<file path="config.mk">
export PLATFORM = asap7
export DESIGN_NAME = nibble_serial_adder
export DESIGN_NICKNAME = d
export VERILOG_FILES = /design/src/rtl/nibble_serial_adder_pkg.sv /design/src/rtl/nibble_serial_adder_adder4.sv /design/src/rtl/nibble_serial_adder.sv
export SDC_FILE = /design/constraint.sdc
export NUM_CORES = 1
export LEC_CHECK = 0
export ABC_CLOCK_PERIOD_IN_PS = 720
export BUFFER_PORTS_ARGS = -buffer_cell BUFx4_ASAP7_75t_R
export CAP_MARGIN = 20
export CORE_AREA = 1.2 1.2 13.7 13.9
export CORNER = BC
export DETAILED_ROUTE_END_ITERATION = 16
export DIE_AREA = 0 0 14.9 15.1
export GPL_TIMING_DRIVEN = 0
export PLACE_DENSITY_LB_ADDON = 0.2
export SYNTH_ARGS = -nofsm -noshare
export SYNTH_HDL_FRONTEND = slang
export SYNTH_SLANG_ARGS = --single-unit
</file>
<file path="constraint.sdc">
# times in ps, capacitances in fF
create_clock -name clk -period 720 [get_ports clk]
set_clock_uncertainty 10 [all_clocks]
set_input_delay 0 -clock clk [delete_from_list [all_inputs] [get_ports clk]]
set_output_delay 0 -clock clk [all_outputs]
set_load 5 [all_outputs]
</file>
<file path="src/rtl/nibble_serial_adder_pkg.sv">
// Shared definitions for the nibble-serial adder: sequencer states and
// operation mode encodings.
package nibble_serial_adder_pkg;

    typedef enum logic [1:0] {
        ST_IDLE = 2'd0,
        ST_ADD  = 2'd1,
        ST_DONE = 2'd2
    } state_t;

    localparam logic MODE_ADD = 1'b0;
    localparam logic MODE_SUB = 1'b1;

endpackage

</file>
<file path="src/rtl/nibble_serial_adder_adder4.sv">
// Combinational 4-bit ripple-carry slice built from gate-level full adders.
// c3 is the carry into bit 3, used by the caller for signed overflow.
module adder4
    import nibble_serial_adder_pkg::*;
(
    input  logic [3:0] a,
    input  logic [3:0] b,
    input  logic       ci,
    output logic [3:0] s,
    output logic       co,
    output logic       c3
);

    logic [4:0] c;

    assign c[0] = ci;

    generate
        for (genvar gi = 0; gi < 4; gi++) begin : g_fa
            logic p;
            assign p         = a[gi] ^ b[gi];
            assign s[gi]     = p ^ c[gi];
            assign c[gi + 1] = (a[gi] & b[gi]) | (p & c[gi]);
        end
    endgenerate

    assign co = c[4];
    assign c3 = c[3];

endmodule

</file>
<file path="src/rtl/nibble_serial_adder.sv">
// Wide add/subtract sequencer: one shared 4-bit slice processes one nibble
// per clock, LSB nibble first, with a start/busy/done handshake.
module nibble_serial_adder
    import nibble_serial_adder_pkg::*;
#(
    parameter int NIBBLES = 4
) (
    input  logic                 clk,
    input  logic                 rst_n,
    input  logic                 start,
    input  logic                 sub,
    input  logic                 cin,
    input  logic [4*NIBBLES-1:0] a,
    input  logic [4*NIBBLES-1:0] b,
    output logic                 busy,
    output logic                 done,
    output logic [4*NIBBLES-1:0] sum,
    output logic                 cout,
    output logic                 ovf,
    output logic                 zero
);

    localparam int W     = 4 * NIBBLES;
    localparam int IDX_W = $clog2(NIBBLES);
    localparam logic [IDX_W-1:0] LAST_IDX = IDX_W'(NIBBLES - 1);

    state_t           state_reg, state_next;
    logic             busy_reg, busy_next;
    logic             done_reg, done_next;
    logic             load, step, last;

    logic [W-1:0]     a_reg, b_reg, sum_reg, sum_wr;
    logic [IDX_W-1:0] idx_reg;
    logic             carry_reg, cout_reg, ovf_reg;

    logic [3:0]       a_nib [NIBBLES];
    logic [3:0]       b_nib [NIBBLES];
    logic [3:0]       slice_s;
    logic             slice_co, slice_c3;

    // Nibble views of the operands, and the sum with the current nibble replaced.
    generate
        for (genvar gi = 0; gi < NIBBLES; gi++) begin : g_nib
            localparam logic [IDX_W-1:0] NIB_IDX = IDX_W'(gi);
            assign a_nib[gi]            = a_reg[gi*4 +: 4];
            assign b_nib[gi]            = b_reg[gi*4 +: 4];
            assign sum_wr[gi*4 +: 4]    = (idx_reg == NIB_IDX) ? slice_s : sum_reg[gi*4 +: 4];
        end
    endgenerate

    adder4 u_slice (
        .a  (a_nib[idx_reg]),
        .b  (b_nib[idx_reg]),
        .ci (carry_reg),
        .s  (slice_s),
        .co (slice_co),
        .c3 (slice_c3)
    );

    always_ff @(posedge clk or negedge rst_n) begin
        if (!rst_n) begin
            state_reg <= ST_IDLE;
            busy_reg  <= 1'b0;
            done_reg  <= 1'b0;
        end else begin
            state_reg <= state_next;
            busy_reg  <= busy_next;
            done_reg  <= done_next;
        end
    end

    always_comb begin
        state_next = state_reg;
        busy_next  = 1'b0;
        done_next  = 1'b0;
        load       = 1'b0;
        step       = 1'b0;
        last       = 1'b0;
        unique case (state_reg)
            ST_IDLE: begin
                if (start) begin
                    load       = 1'b1;
                    busy_next  = 1'b1;
                    state_next = ST_ADD;
                end
            end
            ST_ADD: begin
                step      = 1'b1;
                busy_next = 1'b1;
                if (idx_reg == LAST_IDX) begin
                    last       = 1'b1;
                    busy_next  = 1'b0;
                    done_next  = 1'b1;
                    state_next = ST_DONE;
                end
            end
            ST_DONE: state_next = ST_IDLE;
            default: state_next = ST_IDLE;
        endcase
    end

    // Subtraction is A + ~B + 1: B is inverted at load and carry-in forced high.
    always_ff @(posedge clk or negedge rst_n) begin
        if (!rst_n) begin
            a_reg     <= '0;
            b_reg     <= '0;
            sum_reg   <= '0;
            idx_reg   <= '0;
            carry_reg <= 1'b0;
            cout_reg  <= 1'b0;
            ovf_reg   <= 1'b0;
        end else if (load) begin
            a_reg     <= a;
            b_reg     <= b ^ {W{sub}};
            carry_reg <= (sub == MODE_SUB) ? 1'b1 : cin;
            idx_reg   <= '0;
            sum_reg   <= '0;
        end else if (step) begin
            sum_reg   <= sum_wr;
            carry_reg <= slice_co;
            if (last) begin
                cout_reg <= slice_co;
                ovf_reg  <= slice_c3 ^ slice_co;
            end else begin
                idx_reg  <= idx_reg + 1'b1;
            end
        end
    end

    assign busy = busy_reg;
    assign done = done_reg;
    assign sum  = sum_reg;
    assign cout = cout_reg;
    assign ovf  = ovf_reg;
    assign zero = (sum_reg == '0);

endmodule

</file>
* Word-level counts from Yosys, hierarchy flattened
Index checks and enable logic that the tools add are counted.
Storage, ports and cells: logic and storage cells 89, register bits after elaboration 57, bits of input ports 37
Operators by class: reductions and logical operators 15, eq/ne operators 7, order comparisons 1, add/subtract/negate cells 1, bitwise logic cells 24, muxes and demuxes 28
Operators with widths (number):
- $mux 16 | 2
- $mux 4 | 8
- $bmux 4 s2 | 2
- $logic_not 16->1 | 1
- $xor 16x16->16 | 1
- $reduce_and 2->1 | 6
- $mux 2 | 5
- $reduce_bool 2->1 | 5
- $mux 1 | 9
- $xor 1x1->1 | 9
- $and 1x1->1 | 8
- $eq 2x1->1 const B | 2
- $eq 2x2->1 const B | 2
- $logic_not 2->1 | 2
- $ne 2x2->1 const B | 2
- $or 1x1->1 | 4
- $pmux 2 s2 | 1
- $ge 3x3->1 const B | 1
- $not 2->3 | 1
- $reduce_and 3->1 | 1
- $add 2x1->2 const B | 1
- $ne 2x1->1 const B | 1
- $pmux 1 s2 | 1
- $not 1->1 | 1

* Logic depth before layout (Yosys ltp)
Gate-level depths: netlist of run 1.
depth after elaboration 15, depth in mapped cells 13, gate-level depth less buffers 11

* Cells and area by module
A second synthesis of run 1 with hierarchy kept.
Second synthesis, totals: cells, all modules 308, area total of the unflattened synthesis 44.731 µm²
Modules (own cells, without submodules):
- nibble_serial_adder | instances 1, cells an instance 296, area each 43.332 µm²
- adder4 | instances 1, cells an instance 12, area each 1.400 µm²

* Worst setup path before layout of run 1
Ideal clock, no wire load.
path kind flip-flop to flip-flop, from register idx_reg[1], to register sum_reg[11] (netlist: sum[11]), arrival time 328.3 ps, setup slack 375.8 ps, cell stages (with the launch flop) 14, clock period less this slack 344.2 ps, required time 704.1 ps, setup time 5.9 ps, cells stage by stage DFFASRHQNx1 > BUFx6f > INVx1 > BUFx2 > OA211x2 > AO21x1 > FAx1 > FAx1 > INVx1 > FAx1 > FAx1 > INVx1 > OR5x1 > OA211x2
Between the ends: word-level cells in the longest chain between the ends 15
Ends and longest elaborated chain:
- start, declared | line nibble_serial_adder.sv:33 | logic [IDX_W-1:0] idx_reg;
- start signal, assigned | line nibble_serial_adder.sv:125 | idx_reg <= idx_reg + 1'b1;
- $not 2->3 (not written as such) | line nibble_serial_adder.sv:52, nibble_serial_adder.sv:53
- $bmux 4 s2 (on tied branches) | line nibble_serial_adder.sv:52, nibble_serial_adder.sv:53
- $mux 4 (on tied branches) (2 in series) | line nibble_serial_adder.sv:52, nibble_serial_adder.sv:53
- $xor 1x1->1 | line nibble_serial_adder_adder4.sv:21 | assign p = a[gi] ^ b[gi];
- $and 1x1->1 | line nibble_serial_adder_adder4.sv:23 | assign c[gi + 1] = (a[gi] & b[gi]) | (p & c[gi]);
- $or 1x1->1 | line nibble_serial_adder_adder4.sv:23
- $and 1x1->1 | line nibble_serial_adder_adder4.sv:23
- $or 1x1->1 | line nibble_serial_adder_adder4.sv:23
- $and 1x1->1 | line nibble_serial_adder_adder4.sv:23
- $or 1x1->1 | line nibble_serial_adder_adder4.sv:23
- $xor 1x1->1 | line nibble_serial_adder_adder4.sv:22 | assign s[gi] = p ^ c[gi];
- $mux 4 | line nibble_serial_adder.sv:47 | assign sum_wr[gi*4 +: 4] = (idx_reg == NIB_IDX) ? slice_s : sum_reg[gi*4 +: 4];
- $mux 16 | line nibble_serial_adder.sv:118 | end else if (step) begin
- $mux 16 | line nibble_serial_adder.sv:112 | end else if (load) begin
- end signal, assigned | line nibble_serial_adder.sv:119 | sum_reg <= sum_wr;
- end, declared | line nibble_serial_adder.sv:32 | logic [W-1:0] a_reg, b_reg, sum_reg, sum_wr;
Parallel ways exist; a longest one is shown, timed or not. The select of a mux whose other input is x is not followed. A chain may end at the register's enable or synchronous reset.

* Worst setup path in the final report of run 1
Same ends and word-level chain as after synthesis.

==> run_results.csv, run 1 <==
group,metric,value,unit
status,outcome,"finished clean",
job,drv_cap,0,
sta,fin_tns_setup,0,ps
power_and_ir_drop,p_sw,0.0003484,W
logic_synthesis,yosys.area.top_type,"DFFASRHQNx1",
grt,grt_use_m2,12.64,%
route,via_count,3619,
logic_synthesis,synth.top_cell.area_share,47.35,%
setup_path,crit-reg2reg-launch,"idx_reg[1]$_DFFE_PN0P_",
logic_synthesis,syn_inst,312,
grt,grtUsagem3,12.31,%
setup_path,crit_type,"reg -> reg",
floorplan,core_area,154.3,um2
grt,grt_max_degree,58,
power_and_ir_drop,switching_share,40.51,%
route,routed_wl,1.059,mm
clock_network,clk_latency,45,ps
cells_and_area,regArea,21.61,um2
floorplan,die_height,15.10,um
grt,grt-busiest-layer,"M2",
setup_path,reg2reg_slack,347,ps
floorplan,die_w,14.90,um
grt,use_m4,1.847,%
setup_path,cp-start-kind,"flop",
logic_synthesis,synth.yosys.warnings,1,
logic_synthesis,ys_types,30,
sta,period_needed,373.2,ps
grt,grt_use_total,5.909,%
setup_path,crit_chain,"BUFx6f > INVx1 > BUFx2 > OA211x2 > AO21x1 > FAx1 > FAx1 > INVx1 > FAx1 > FAx1 > INVx1 > OR5x1 > OA211x2",
route,dr.pass1.iters,4,
clock_network,cts_max_path_buffers,2,
setup_path,cpPeakStageDelay,54,ps
power_and_ir_drop,p_leak,33.97,nW
grt,overflow,0,
setup_path,crit_fanout,10,
power_and_ir_drop,powerDensity,13030,mW/mm2
sta,rsz0062_at_grt,"no",
sta,fin_crit_sh,51.84,%
clock_network,htree_levels,3,
cells_and_area,diodes,0,
logic_synthesis,yosys_register_bits,57,
floorplan,io_pins,58,
clock_network,cts_root_buf,"BUFx4",
logic_synthesis,yosys-top-cells-area,"DFFASRHQNx1 47%, OA211x2 6.6%, NAND2x1 5.8%",
placement,place_congestion,0.5440,
cells_and_area,multi_input_area,19.93,um2
clock_network,clock-sinks,57,
logic_synthesis,synthFlopType,"DFFASRHQNx1",
floorplan,start_util,29.58,%
grt,grt_pass1_wl,1.703,mm
logic_synthesis,yosysSeqAreaShare,47.35,%
cells_and_area,areaGrowthSynthToFinish,44.70,%
floorplan,die_area,225.0,um2
power_and_ir_drop,seq_power_share,27.3,%
route,detail-route-antenna-nets,0,
setup_path,crit_path_end,"sum[11]$_DFFE_PN0P_",
sta,slew_viol_final,0,
setup_path,worst_ep_required_time,752,ps
worst_hold_path,holdCritPathClass,"in -> reg",
sta,tightestPinTransition,201.6,ps
cells_and_area,drive_gt1_share,51.00,%
logic_synthesis,synth_async_sr_flop_share,100.0,%
power_and_ir_drop,p_int,0.0005116,W
clock_network,clk_pin_slew,15,ps
setup_path,critPathSlowestCell,"FAx1",
logic_synthesis,syn_area,45.64,um2
sta,hold_viol,0,
placement,hpwl,751.2,um
cells_and_area,fin_util,42.81,%
clock_network,numCtsBuffers,9,
sta,slew-limit-headroom,37.00,%
setup_path,critPathMostFrequentCell,"FAx1",
sta,setup_viol,0,
logic_synthesis,syn_area_per_cell,0.1463,um2
power_and_ir_drop,vdd_drop_max,2.485,mV
power_and_ir_drop,pwr-share-comb,61.9,%
setup_path,worstSetupStartpoint,"idx_reg[1]$_DFFE_PN0P_",
route,initialDrtViolationCount,79,
setup_path,end_kind,"flop",
cells_and_area,final_nets,585,
placement,io_buffers,55,
grt,grt_pass1_vias,3612,
route,wl_per_cell,1.652,um
route,drc,0,
setup_path,cp.arrival,405,ps
power_and_ir_drop,power.share.clock,10.8,%
sta,max_clock_freq,2.679,GHz
setup_path,reg2reg_to,"sum[11]$_DFFE_PN0P_",
floorplan,row_count,46,
route,vias_per_cell,5.646,
cells_and_area,nFillCells,826,
setup_path,r2r_cells,13,
clock_network,tritoncts,"done",
-- area by class of cell --
class	count	area share [%]
timing repair buffer	165	20.64
inverter	46	3.135
buffer	23	3.003
tie	57	3.776
tap	92	4.063
clock buffer	14	2.252
clock inverter	2	0.2208
sequential	57	32.72
multi-input combinational	185	30.18
-- cells in the mapped netlist (2+ instances only) --
master	number
AND2x2	8
AND3x1	3
AND4x1	7
AO21x1	27
AO32x1	4
AOI21x1	2
BUFx2	10
BUFx3	10
BUFx4f	2
DFFASRHQNx1	57
FAx1	4
INVx1	44
NAND2x1	30
NOR2x1	17
OA211x2	26
OA21x2	20
OAI21x1	3
OR4x1	4
OR5x1	8
XNOR2x2	9
XOR2x2	8
-- worst max-delay path, delay by kind of cell, from the launching register on --
kind,cells,cell delay (ps)
adder cells (fa/ha/maj),4,122
buffers and inverters,5,92
AO/OA/AOI/OAI,3,64
flip-flops,1,43
AND/OR/NAND/NOR,1,34
-- logic make-up after synthesis --
logic type | after synthesis | share of synthesized area (%)
DFF | 57 | 47.35
and+or+nand+nor | 81 | 16.84
other | 1 | 0.09585
adders and majority gates | 4 | 1.789
xor gates and xnor gates | 17 | 5.974
buffers and inverters | 69 | 8.882
AOI/OAI and AO/OA | 83 | 19.07
-- power by group through the flow --
stage               registers (W)  clock network (W)  logic (W)
floorplan                0.000234                  0   0.000417
finish                   0.000235          0.0000927   0.000532
global route             0.000239          0.0000975   0.000557
detailed placement       0.000239                  0   0.000505
CTS                      0.000236          0.0000940   0.000534
global placement         0.000238                  0   0.000503
-- placed cells by master (no fill, tap or decap), types with 9 or more instances in the layout --
master       synthesis  layout
OA21x2              20      20
INVx1               44      44
AO21x1              27      27
BUFx4                0      64
OA211x2             26      26
BUFx3               10      10
XNOR2x2              9       9
BUFx2               10     123
NOR2x1              17      17
DFFASRHQNx1         57      57
TIEHIx1              1      57
NAND2x1             30      30
-- routing by layer --
layer  routed length [um]  part of all wire, %
M3                    528                   50
M7                      0                    0
M4                     64                  6.0
M2                    431                   41
M6                      0                    0
M5                     34                  3.2
-- per-stage QoR --
stage / setup slack, ps / total power (W) / cells / cell area [um2] / hold WS [ps]
after floorplan: 375.8 / 0.0006507 / 368 / 48.08 / -26.90
final: 346.8 / 0.0008601 / 641 / 66.03 / 2.032
after CTS: 345.9 / 0.0008642 / 638 / 65.81 / -3.544
after detailed placement: 346.8 / 0.0007433 / 515 / 56.38 / 10.45
after global placement: 348.2 / 0.0007412 / 515 / 56.38 / 10.30
after global routing: 329.0 / 0.0008938 / 641 / 66.03 / 1.333
-- worst min-delay path by stage --
stage               startpoint                     to  slack, ps  cells past startpoint
floorplan                rst_n   a_reg[0]$_DFFE_PN0P_        -27                      0
global placement          a[4]   a_reg[4]$_DFFE_PN0P_         10                      2
detailed placement        a[8]   a_reg[8]$_DFFE_PN0P_         10                      2
CTS                       a[9]   a_reg[9]$_DFFE_PN0P_         -4                      5
global route             b[14]  b_reg[14]$_DFFE_PN0P_          1                      6
finish                   b[14]  b_reg[14]$_DFFE_PN0P_          2                      6
-- what timing repair did --
action	CTS	global route
hold buffers	107	3
endpoints found under the setup margin	0	0
gates resized for setup	0	0
setup buffers	0	0
endpoints found under the hold margin	98	3
No activity file was read; power rests on OpenSTA's default activity.
==> run 2: changes to the inputs <==
--- a/config.mk
+++ b/config.mk
@@ -5,7 +5,7 @@
 export SDC_FILE = /design/constraint.sdc
 export NUM_CORES = 1
 export LEC_CHECK = 0
-export ABC_CLOCK_PERIOD_IN_PS = 720
+export ABC_CLOCK_PERIOD_IN_PS = 340
 export BUFFER_PORTS_ARGS = -buffer_cell BUFx4_ASAP7_75t_R
 export CAP_MARGIN = 20
 export CORE_AREA = 1.2 1.2 13.7 13.9
==> constraint.sdc (replaced) <==
# times in ps, capacitances in fF
create_clock -name clk -period 340 [get_ports clk]
set_clock_uncertainty 10 [all_clocks]
set_input_delay 0 -clock clk [delete_from_list [all_inputs] [get_ports clk]]
set_output_delay 0 -clock clk [all_outputs]
set_load 5 [all_outputs]
==> run 2 against run 1 <==
Die area unchanged. Routed wire length up 0.28%. First-iteration DRC count decreased by 27%. Utilization is 0.97 points higher. Critical path depth fell by 1. Register-to-register slack got worse by 340 ps. Clock-buffer cell count is 1 lower. Power increased by 120%. Cell count rose by 1.7%. Clock power up 150%. Worst hold slack lost 0.18 ps. Setup slack lost 340 ps. Critical path type unchanged.
==> run_results.csv, run 2 (synthesis results as in run 1) <==
group,metric,value,unit
status,outcome,"finished clean",
setup_path,reg2reg_to,"sum[11]$_DFFE_PN0P_",
placement,place_congestion,0.5453,
power_and_ir_drop,p_int,0.001166,W
worst_hold_path,holdCritPathClass,"in -> reg",
floorplan,die_area,225.0,um2
clock_network,clk_pin_slew,15,ps
setup_path,cp-start-kind,"flop",
floorplan,row_count,46,
grt,grt_pass1_wl,1.713,mm
power_and_ir_drop,pwr-share-comb,62.2,%
power_and_ir_drop,p_sw,0.0007648,W
sta,slew_viol_final,0,
power_and_ir_drop,seq_power_share,25.9,%
setup_path,crit_type,"reg -> reg",
worst_hold_path,min_from,"b[1]",
cells_and_area,diodes,0,
route,route.m4.wl,68,um
grt,overflow,0,
floorplan,io_pins,58,
sta,whs,1.853,ps
sta,period_needed,334.7,ps
route,routed_wl,1.062,mm
power_and_ir_drop,power.share.clock,11.8,%
sta,rsz0062_at_grt,"yes",
placement,dpl_cell_area,56.40,um2
clock_network,htree_levels,3,
floorplan,start_util,29.58,%
floorplan,die_height,15.10,um
power_and_ir_drop,powerDensity,28590,mW/mm2
route,m3_length,542,um
setup_path,end_kind,"flop",
sta,fin_crit_sh,98.43,%
grt,grt_pass1_vias,3663,
placement,hpwl,748.7,um
clock_network,clk_latency,47,ps
route,top_layer_used,"M5",
cells_and_area,mostFrequentLayoutCells,"118 x BUFx2, 64 x BUFx4, 57 x DFFASRHQNx1, 57 x TIEHIx1, 43 x INVx1",
cells_and_area,drive_gt1_share,52.32,%
clock_network,numCtsBuffers,9,
route,initialDrtViolationCount,58,
route,drc,0,
job,drv_cap,0,
cells_and_area,final_nets,596,
route,via_count,3686,
cells_and_area,final_cell_area,67.53,um2
setup_path,reg2reg_slack,5,ps
sta,tightestPinTransition,193.7,ps
floorplan,die_w,14.90,um
clock_network,cts_max_path_buffers,2,
cells_and_area,layout_commonest_cell,"BUFx2",
setup_path,cp.arrival,368,ps
clock_network,cts_root_buf,"BUFx4",
power_and_ir_drop,power,0.001931,W
sta,max_clock_freq,2.988,GHz
route,wl_per_cell,1.629,um
clock_network,clock-sinks,57,
setup_path,crit_fanout,5,
worst_hold_path,worstHoldPathCells,5,
route,detail-route-antenna-nets,0,
route,vias_per_cell,5.653,
clock_network,tritoncts,"done",
sta,hold_viol,0,
setup_path,crit-reg2reg-launch,"idx_reg[0]$_DFFE_PN0P_",
cells_and_area,areaGrowthSynthToFinish,47.99,%
route,dr.pass1.iters,2,
sta,setup_viol,0,
setup_path,r2r_cells,12,
floorplan,core_area,154.3,um2
cells_and_area,fin_util,43.78,%
power_and_ir_drop,vdd_drop_max,5.710,mV
route,m2_length,415,um
power_and_ir_drop,switching_share,39.61,%
setup_path,worst_ep_required_time,373,ps
setup_path,worstSetupStartpoint,"idx_reg[0]$_DFFE_PN0P_",
worst_hold_path,min_to,"b_reg[1]$_DFFE_PN0P_",
power_and_ir_drop,p_leak,35.42,nW
grt,grt_use_total,5.985,%
placement,io_buffers,55,
grt,grt_max_degree,58,
sta,slew-limit-headroom,39.46,%
run 2: changes by cell type in the layout (fill, tap and decap cells not counted), sizes merged:
cell and delta:
BUF +10, INV +1
run 2: routing by layer:
layer	vias up	global-route usage (%)
M1	1462	-
M2	2027	12.66
M3	163	12.39
M4	34	2.019
M5	0	1.997
M6	0	0
M7	-	0
run 2: metrics by stage:
stage / setup TNS (ps) / instances / worst slack (ps)
final: 0 / 652 / 5.333
after global routing: -2.506 / 652 / -2.506
after CTS: 0 / 648 / 0.2116
after detailed placement: -108.8 / 515 / -25.67
after global placement: -113.3 / 515 / -24.44
after floorplan: 0 / 368 / 1.612
run 2: layout make-up:
type | count | area [um2]
sequential | 57 | 21.61
inverter | 46 | 2.100
clock buffer | 13 | 1.691
clock inverter | 3 | 0.2333
timing repair buffer | 177 | 14.67
tie | 57 | 2.493
multi-input combinational | 185 | 19.99
fill | 861 | 86.72
tap | 92 | 2.683
buffer | 22 | 2.070
run 2: worst max-delay path, cell delays in order (launching register included):
cell and delay (ps):
DFFASRHQNx1 56, BUFx6f 21, NAND2x2 5, OA211x2 25
AO21x1 20, FAx1 22, FAx1 18, INVx1 13
FAx1 24, FAx1 38, INVx1 17, OR5x1 31
OA211x2 28
run 2: how the worst max path moves through the flow:
stage,slack (ps),end
floorplan,2,sum[11]$_DFFE_PN0P_
global placement,-24,sum[11]$_DFFE_PN0P_
detailed placement,-26,sum[11]$_DFFE_PN0P_
CTS,0.2,sum[11]$_DFFE_PN0P_
global route,-3,sum[11]$_DFFE_PN0P_
finish,5,sum[11]$_DFFE_PN0P_
run 2: timing repair:
item	4_1_cts	5_1_grt
setup buffers	8	3
endpoints found under the setup margin	8	3
resized for setup	7	4
cloned	0	0
pin swaps	4	8
hold endpoints to repair	98	2
hold buffers	109	2
run 2: power by group through the flow:
| stage | combinational (W) | clock, W | sequential, W |
|---|---|---|---|
| 6_report | 0.00120 | 0.000229 | 0.000501 |
| 5_1_grt | 0.00126 | 0.000239 | 0.000508 |
| 4_1_cts | 0.00119 | 0.000232 | 0.000499 |
| 3_5_place_dp | 0.00107 | 0 | 0.000505 |
| 3_3_place_gp | 0.00107 | 0 | 0.000504 |
| 2_1_floorplan | 0.000884 | 0 | 0.000495 |
==> run 3: changes to the inputs <==
--- a/config.mk
+++ b/config.mk
@@ -13,6 +13,7 @@
 export DETAILED_ROUTE_END_ITERATION = 16
 export DIE_AREA = 0 0 14.9 15.1
 export GPL_TIMING_DRIVEN = 0
+export MAX_ROUTING_LAYER = M5
 export PLACE_DENSITY_LB_ADDON = 0.2
 export SYNTH_ARGS = -nofsm -noshare
 export SYNTH_HDL_FRONTEND = slang
==> run 3 against run 2 <==
Global-route usage increased by 1.8 points. First-iteration DRC count fell by 14%. Largest power group unchanged. Clock-buffer cell count unchanged. Sequential power hardly changed. Cell count did not move. Routed wire length shrank 0.19%. Maximum frequency up 0.16%. Flip-flop and latch count stayed put.
==> run_results.csv, run 3 (synthesis results as in run 1) <==
group,metric,value,unit
route,m2_length,426,um
setup_path,cp.arrival,367,ps
power_and_ir_drop,p_sw,0.0007639,W
setup_path,critPathSlowestCell,"DFFASRHQNx1",
clock_network,numCtsBuffers,9,
route,wl_per_cell,1.626,um
grt,grt_pass1_vias,3646,
sta,max_clock_freq,2.993,GHz
status,outcome,"finished clean",
setup_path,worst_ep_required_time,373,ps
power_and_ir_drop,seq_power_share,25.9,%
route,route.m4.wl,59,um
cells_and_area,final_cell_area,67.53,um2
worst_hold_path,worstHoldPathCells,5,
grt,grt_use_total,7.766,%
route,vias_per_cell,5.650,
setup_path,end_kind,"flop",
floorplan,row_count,46,
floorplan,start_util,29.58,%
power_and_ir_drop,switching_share,39.58,%
cells_and_area,final_nets,596,
sta,tightestPinTransition,191.9,ps
setup_path,crit_type,"reg -> reg",
clock_network,tritoncts,"done",
route,dr.pass1.iters,2,
route,detail-route-antenna-nets,0,
placement,hpwl,748.7,um
clock_network,clk_latency,46,ps
cells_and_area,nFillCells,861,
sta,rsz0062_at_grt,"yes",
setup_path,critPathMostFrequentCell,"FAx1",
clock_network,htree_levels,3,
clock_network,clk_pin_slew,15,ps
floorplan,die_area,225.0,um2
worst_hold_path,holdCritPathClass,"in -> reg",
placement,io_buffers,55,
route,routed_wl,1.060,mm
sta,whs,2.699,ps
power_and_ir_drop,vdd_drop_max,5.679,mV
clock_network,clock-sinks,57,
cells_and_area,drive_gt1_share,52.32,%
cells_and_area,mostFrequentLayoutCells,"118 x BUFx2, 64 x BUFx4, 57 x DFFASRHQNx1, 57 x TIEHIx1, 43 x INVx1",
power_and_ir_drop,powerDensity,28580,mW/mm2
sta,period_needed,334.1,ps
power_and_ir_drop,p_int,0.001166,W
cells_and_area,areaGrowthSynthToFinish,47.99,%
setup_path,reg2reg_slack,6,ps
route,via_count,3684,
cells_and_area,layout_commonest_cell,"BUFx2",
placement,place_congestion,0.5883,
power_and_ir_drop,power.share.clock,11.8,%
floorplan,die_height,15.10,um
power_and_ir_drop,pwr-share-comb,62.2,%
setup_path,crit-reg2reg-launch,"idx_reg[0]$_DFFE_PN0P_",
power_and_ir_drop,p_leak,35.42,nW
grt,grt_max_degree,58,
floorplan,io_pins,58,
route,drc,0,
sta,hold_viol,0,
cells_and_area,diodes,0,
clock_network,cts_max_path_buffers,2,
setup_path,r2r_cells,12,
cells_and_area,fin_util,43.78,%
grt,grt_pass1_wl,1.716,mm
setup_path,crit_chain,"BUFx6f > NAND2x2 > OA211x2 > AO21x1 > FAx1 > FAx1 > INVx1 > FAx1 > FAx1 > INVx1 > OR5x1 > OA211x2",
floorplan,die_w,14.90,um
grt,overflow,0,
setup_path,crit_fanout,5,
sta,fin_crit_sh,98.27,%
setup_path,cpPeakStageDelay,56,ps
clock_network,cts_root_buf,"BUFx4",
route,m3_length,538,um
sta,slew-limit-headroom,40.04,%
route,initialDrtViolationCount,50,
setup_path,cp-start-kind,"flop",
placement,dpl_cell_area,56.40,um2
worst_hold_path,min_from,"b[1]",
sta,slew_viol_final,0,
setup_path,reg2reg_to,"sum[11]$_DFFE_PN0P_",
job,drv_cap,0,
worst_hold_path,min_to,"b_reg[1]$_DFFE_PN0P_",
floorplan,core_area,154.3,um2
power_and_ir_drop,power,0.001930,W
sta,setup_viol,0,
-- run 3: cell counts in the layout (fill, tap and decap cells not counted) --
No cell type changed its count.
-- run 3: metrics by stage --
stage,setup TNS [ps],setup WS [ps],cells
floorplan,0,1.612,368
global placement,-113.9,-24.53,515
detailed placement,-109.3,-25.75,515
CTS,0,0.1381,648
global route,-2.366,-2.366,652
finish,0,5.876,652
-- run 3: layout make-up --
class                   instances  area [um2]  area share [%]
plain buffers                  22       2.070           3.066
clock buffers                  13       1.691           2.504
tie cells                      57       2.493           3.692
multi-input cells             185       19.99           29.60
well taps                      92       2.683           3.972
flip-flops and latches         57       21.61           31.99
repair buffers                177       14.67           21.72
clock inverters                 3      0.2333          0.3454
inverters                      46       2.100           3.109
-- run 3: worst max path at each step --
stage | slack [ps] | cells past startpoint | to | startpoint
6_report | 6 | 12 | sum[11]$_DFFE_PN0P_ | idx_reg[0]$_DFFE_PN0P_
2_1_floorplan | 2 | 13 | sum[11]$_DFFE_PN0P_ | idx_reg[1]$_DFFE_PN0P_
5_1_grt | -2 | 12 | sum[11]$_DFFE_PN0P_ | idx_reg[0]$_DFFE_PN0P_
3_5_place_dp | -26 | 13 | sum[11]$_DFFE_PN0P_ | idx_reg[1]$_DFFE_PN0P_
3_3_place_gp | -25 | 13 | sum[11]$_DFFE_PN0P_ | idx_reg[1]$_DFFE_PN0P_
4_1_cts | 0.1 | 12 | sum[11]$_DFFE_PN0P_ | idx_reg[0]$_DFFE_PN0P_
-- run 3: routing by layer --
metal	part of all wire (%)	vias up	GRT usage (%)
M7	0	-	-
M6	0	0	-
M5	3.4	0	1.997
M4	5.6	39	1.622
M3	51	162	12.45
M2	40	2021	12.88
M1	-	1462	-
-- run 3: worst max-delay path: cells and delay by family, from the launching register on --
| kind | cells | cell delay [ps] |
|---|---|---|
| and+or+nand+nor | 2 | 37 |
| adders and majority gates | 4 | 101 |
| DFF | 1 | 56 |
| buffers and inverters | 3 | 52 |
| AOI/OAI and AO/OA | 3 | 73 |
-- run 3: what timing repair did --
item / CTS / global route
setup buffers: 8 / 3
pin swaps: 4 / 8
resized for setup: 7 / 4
endpoints found under the hold margin: 98 / 2
hold buffers: 109 / 2
setup endpoints to repair: 8 / 3
-- run 3: power groups by stage --
stage / clock, W / combinational [W] / sequential (W)
2_1_floorplan: 0 / 0.000884 / 0.000495
3_3_place_gp: 0 / 0.00107 / 0.000504
3_5_place_dp: 0 / 0.00107 / 0.000505
4_1_cts: 0.000232 / 0.00119 / 0.000499
5_1_grt: 0.000239 / 0.00126 / 0.000508
6_report: 0.000228 / 0.00120 / 0.000501
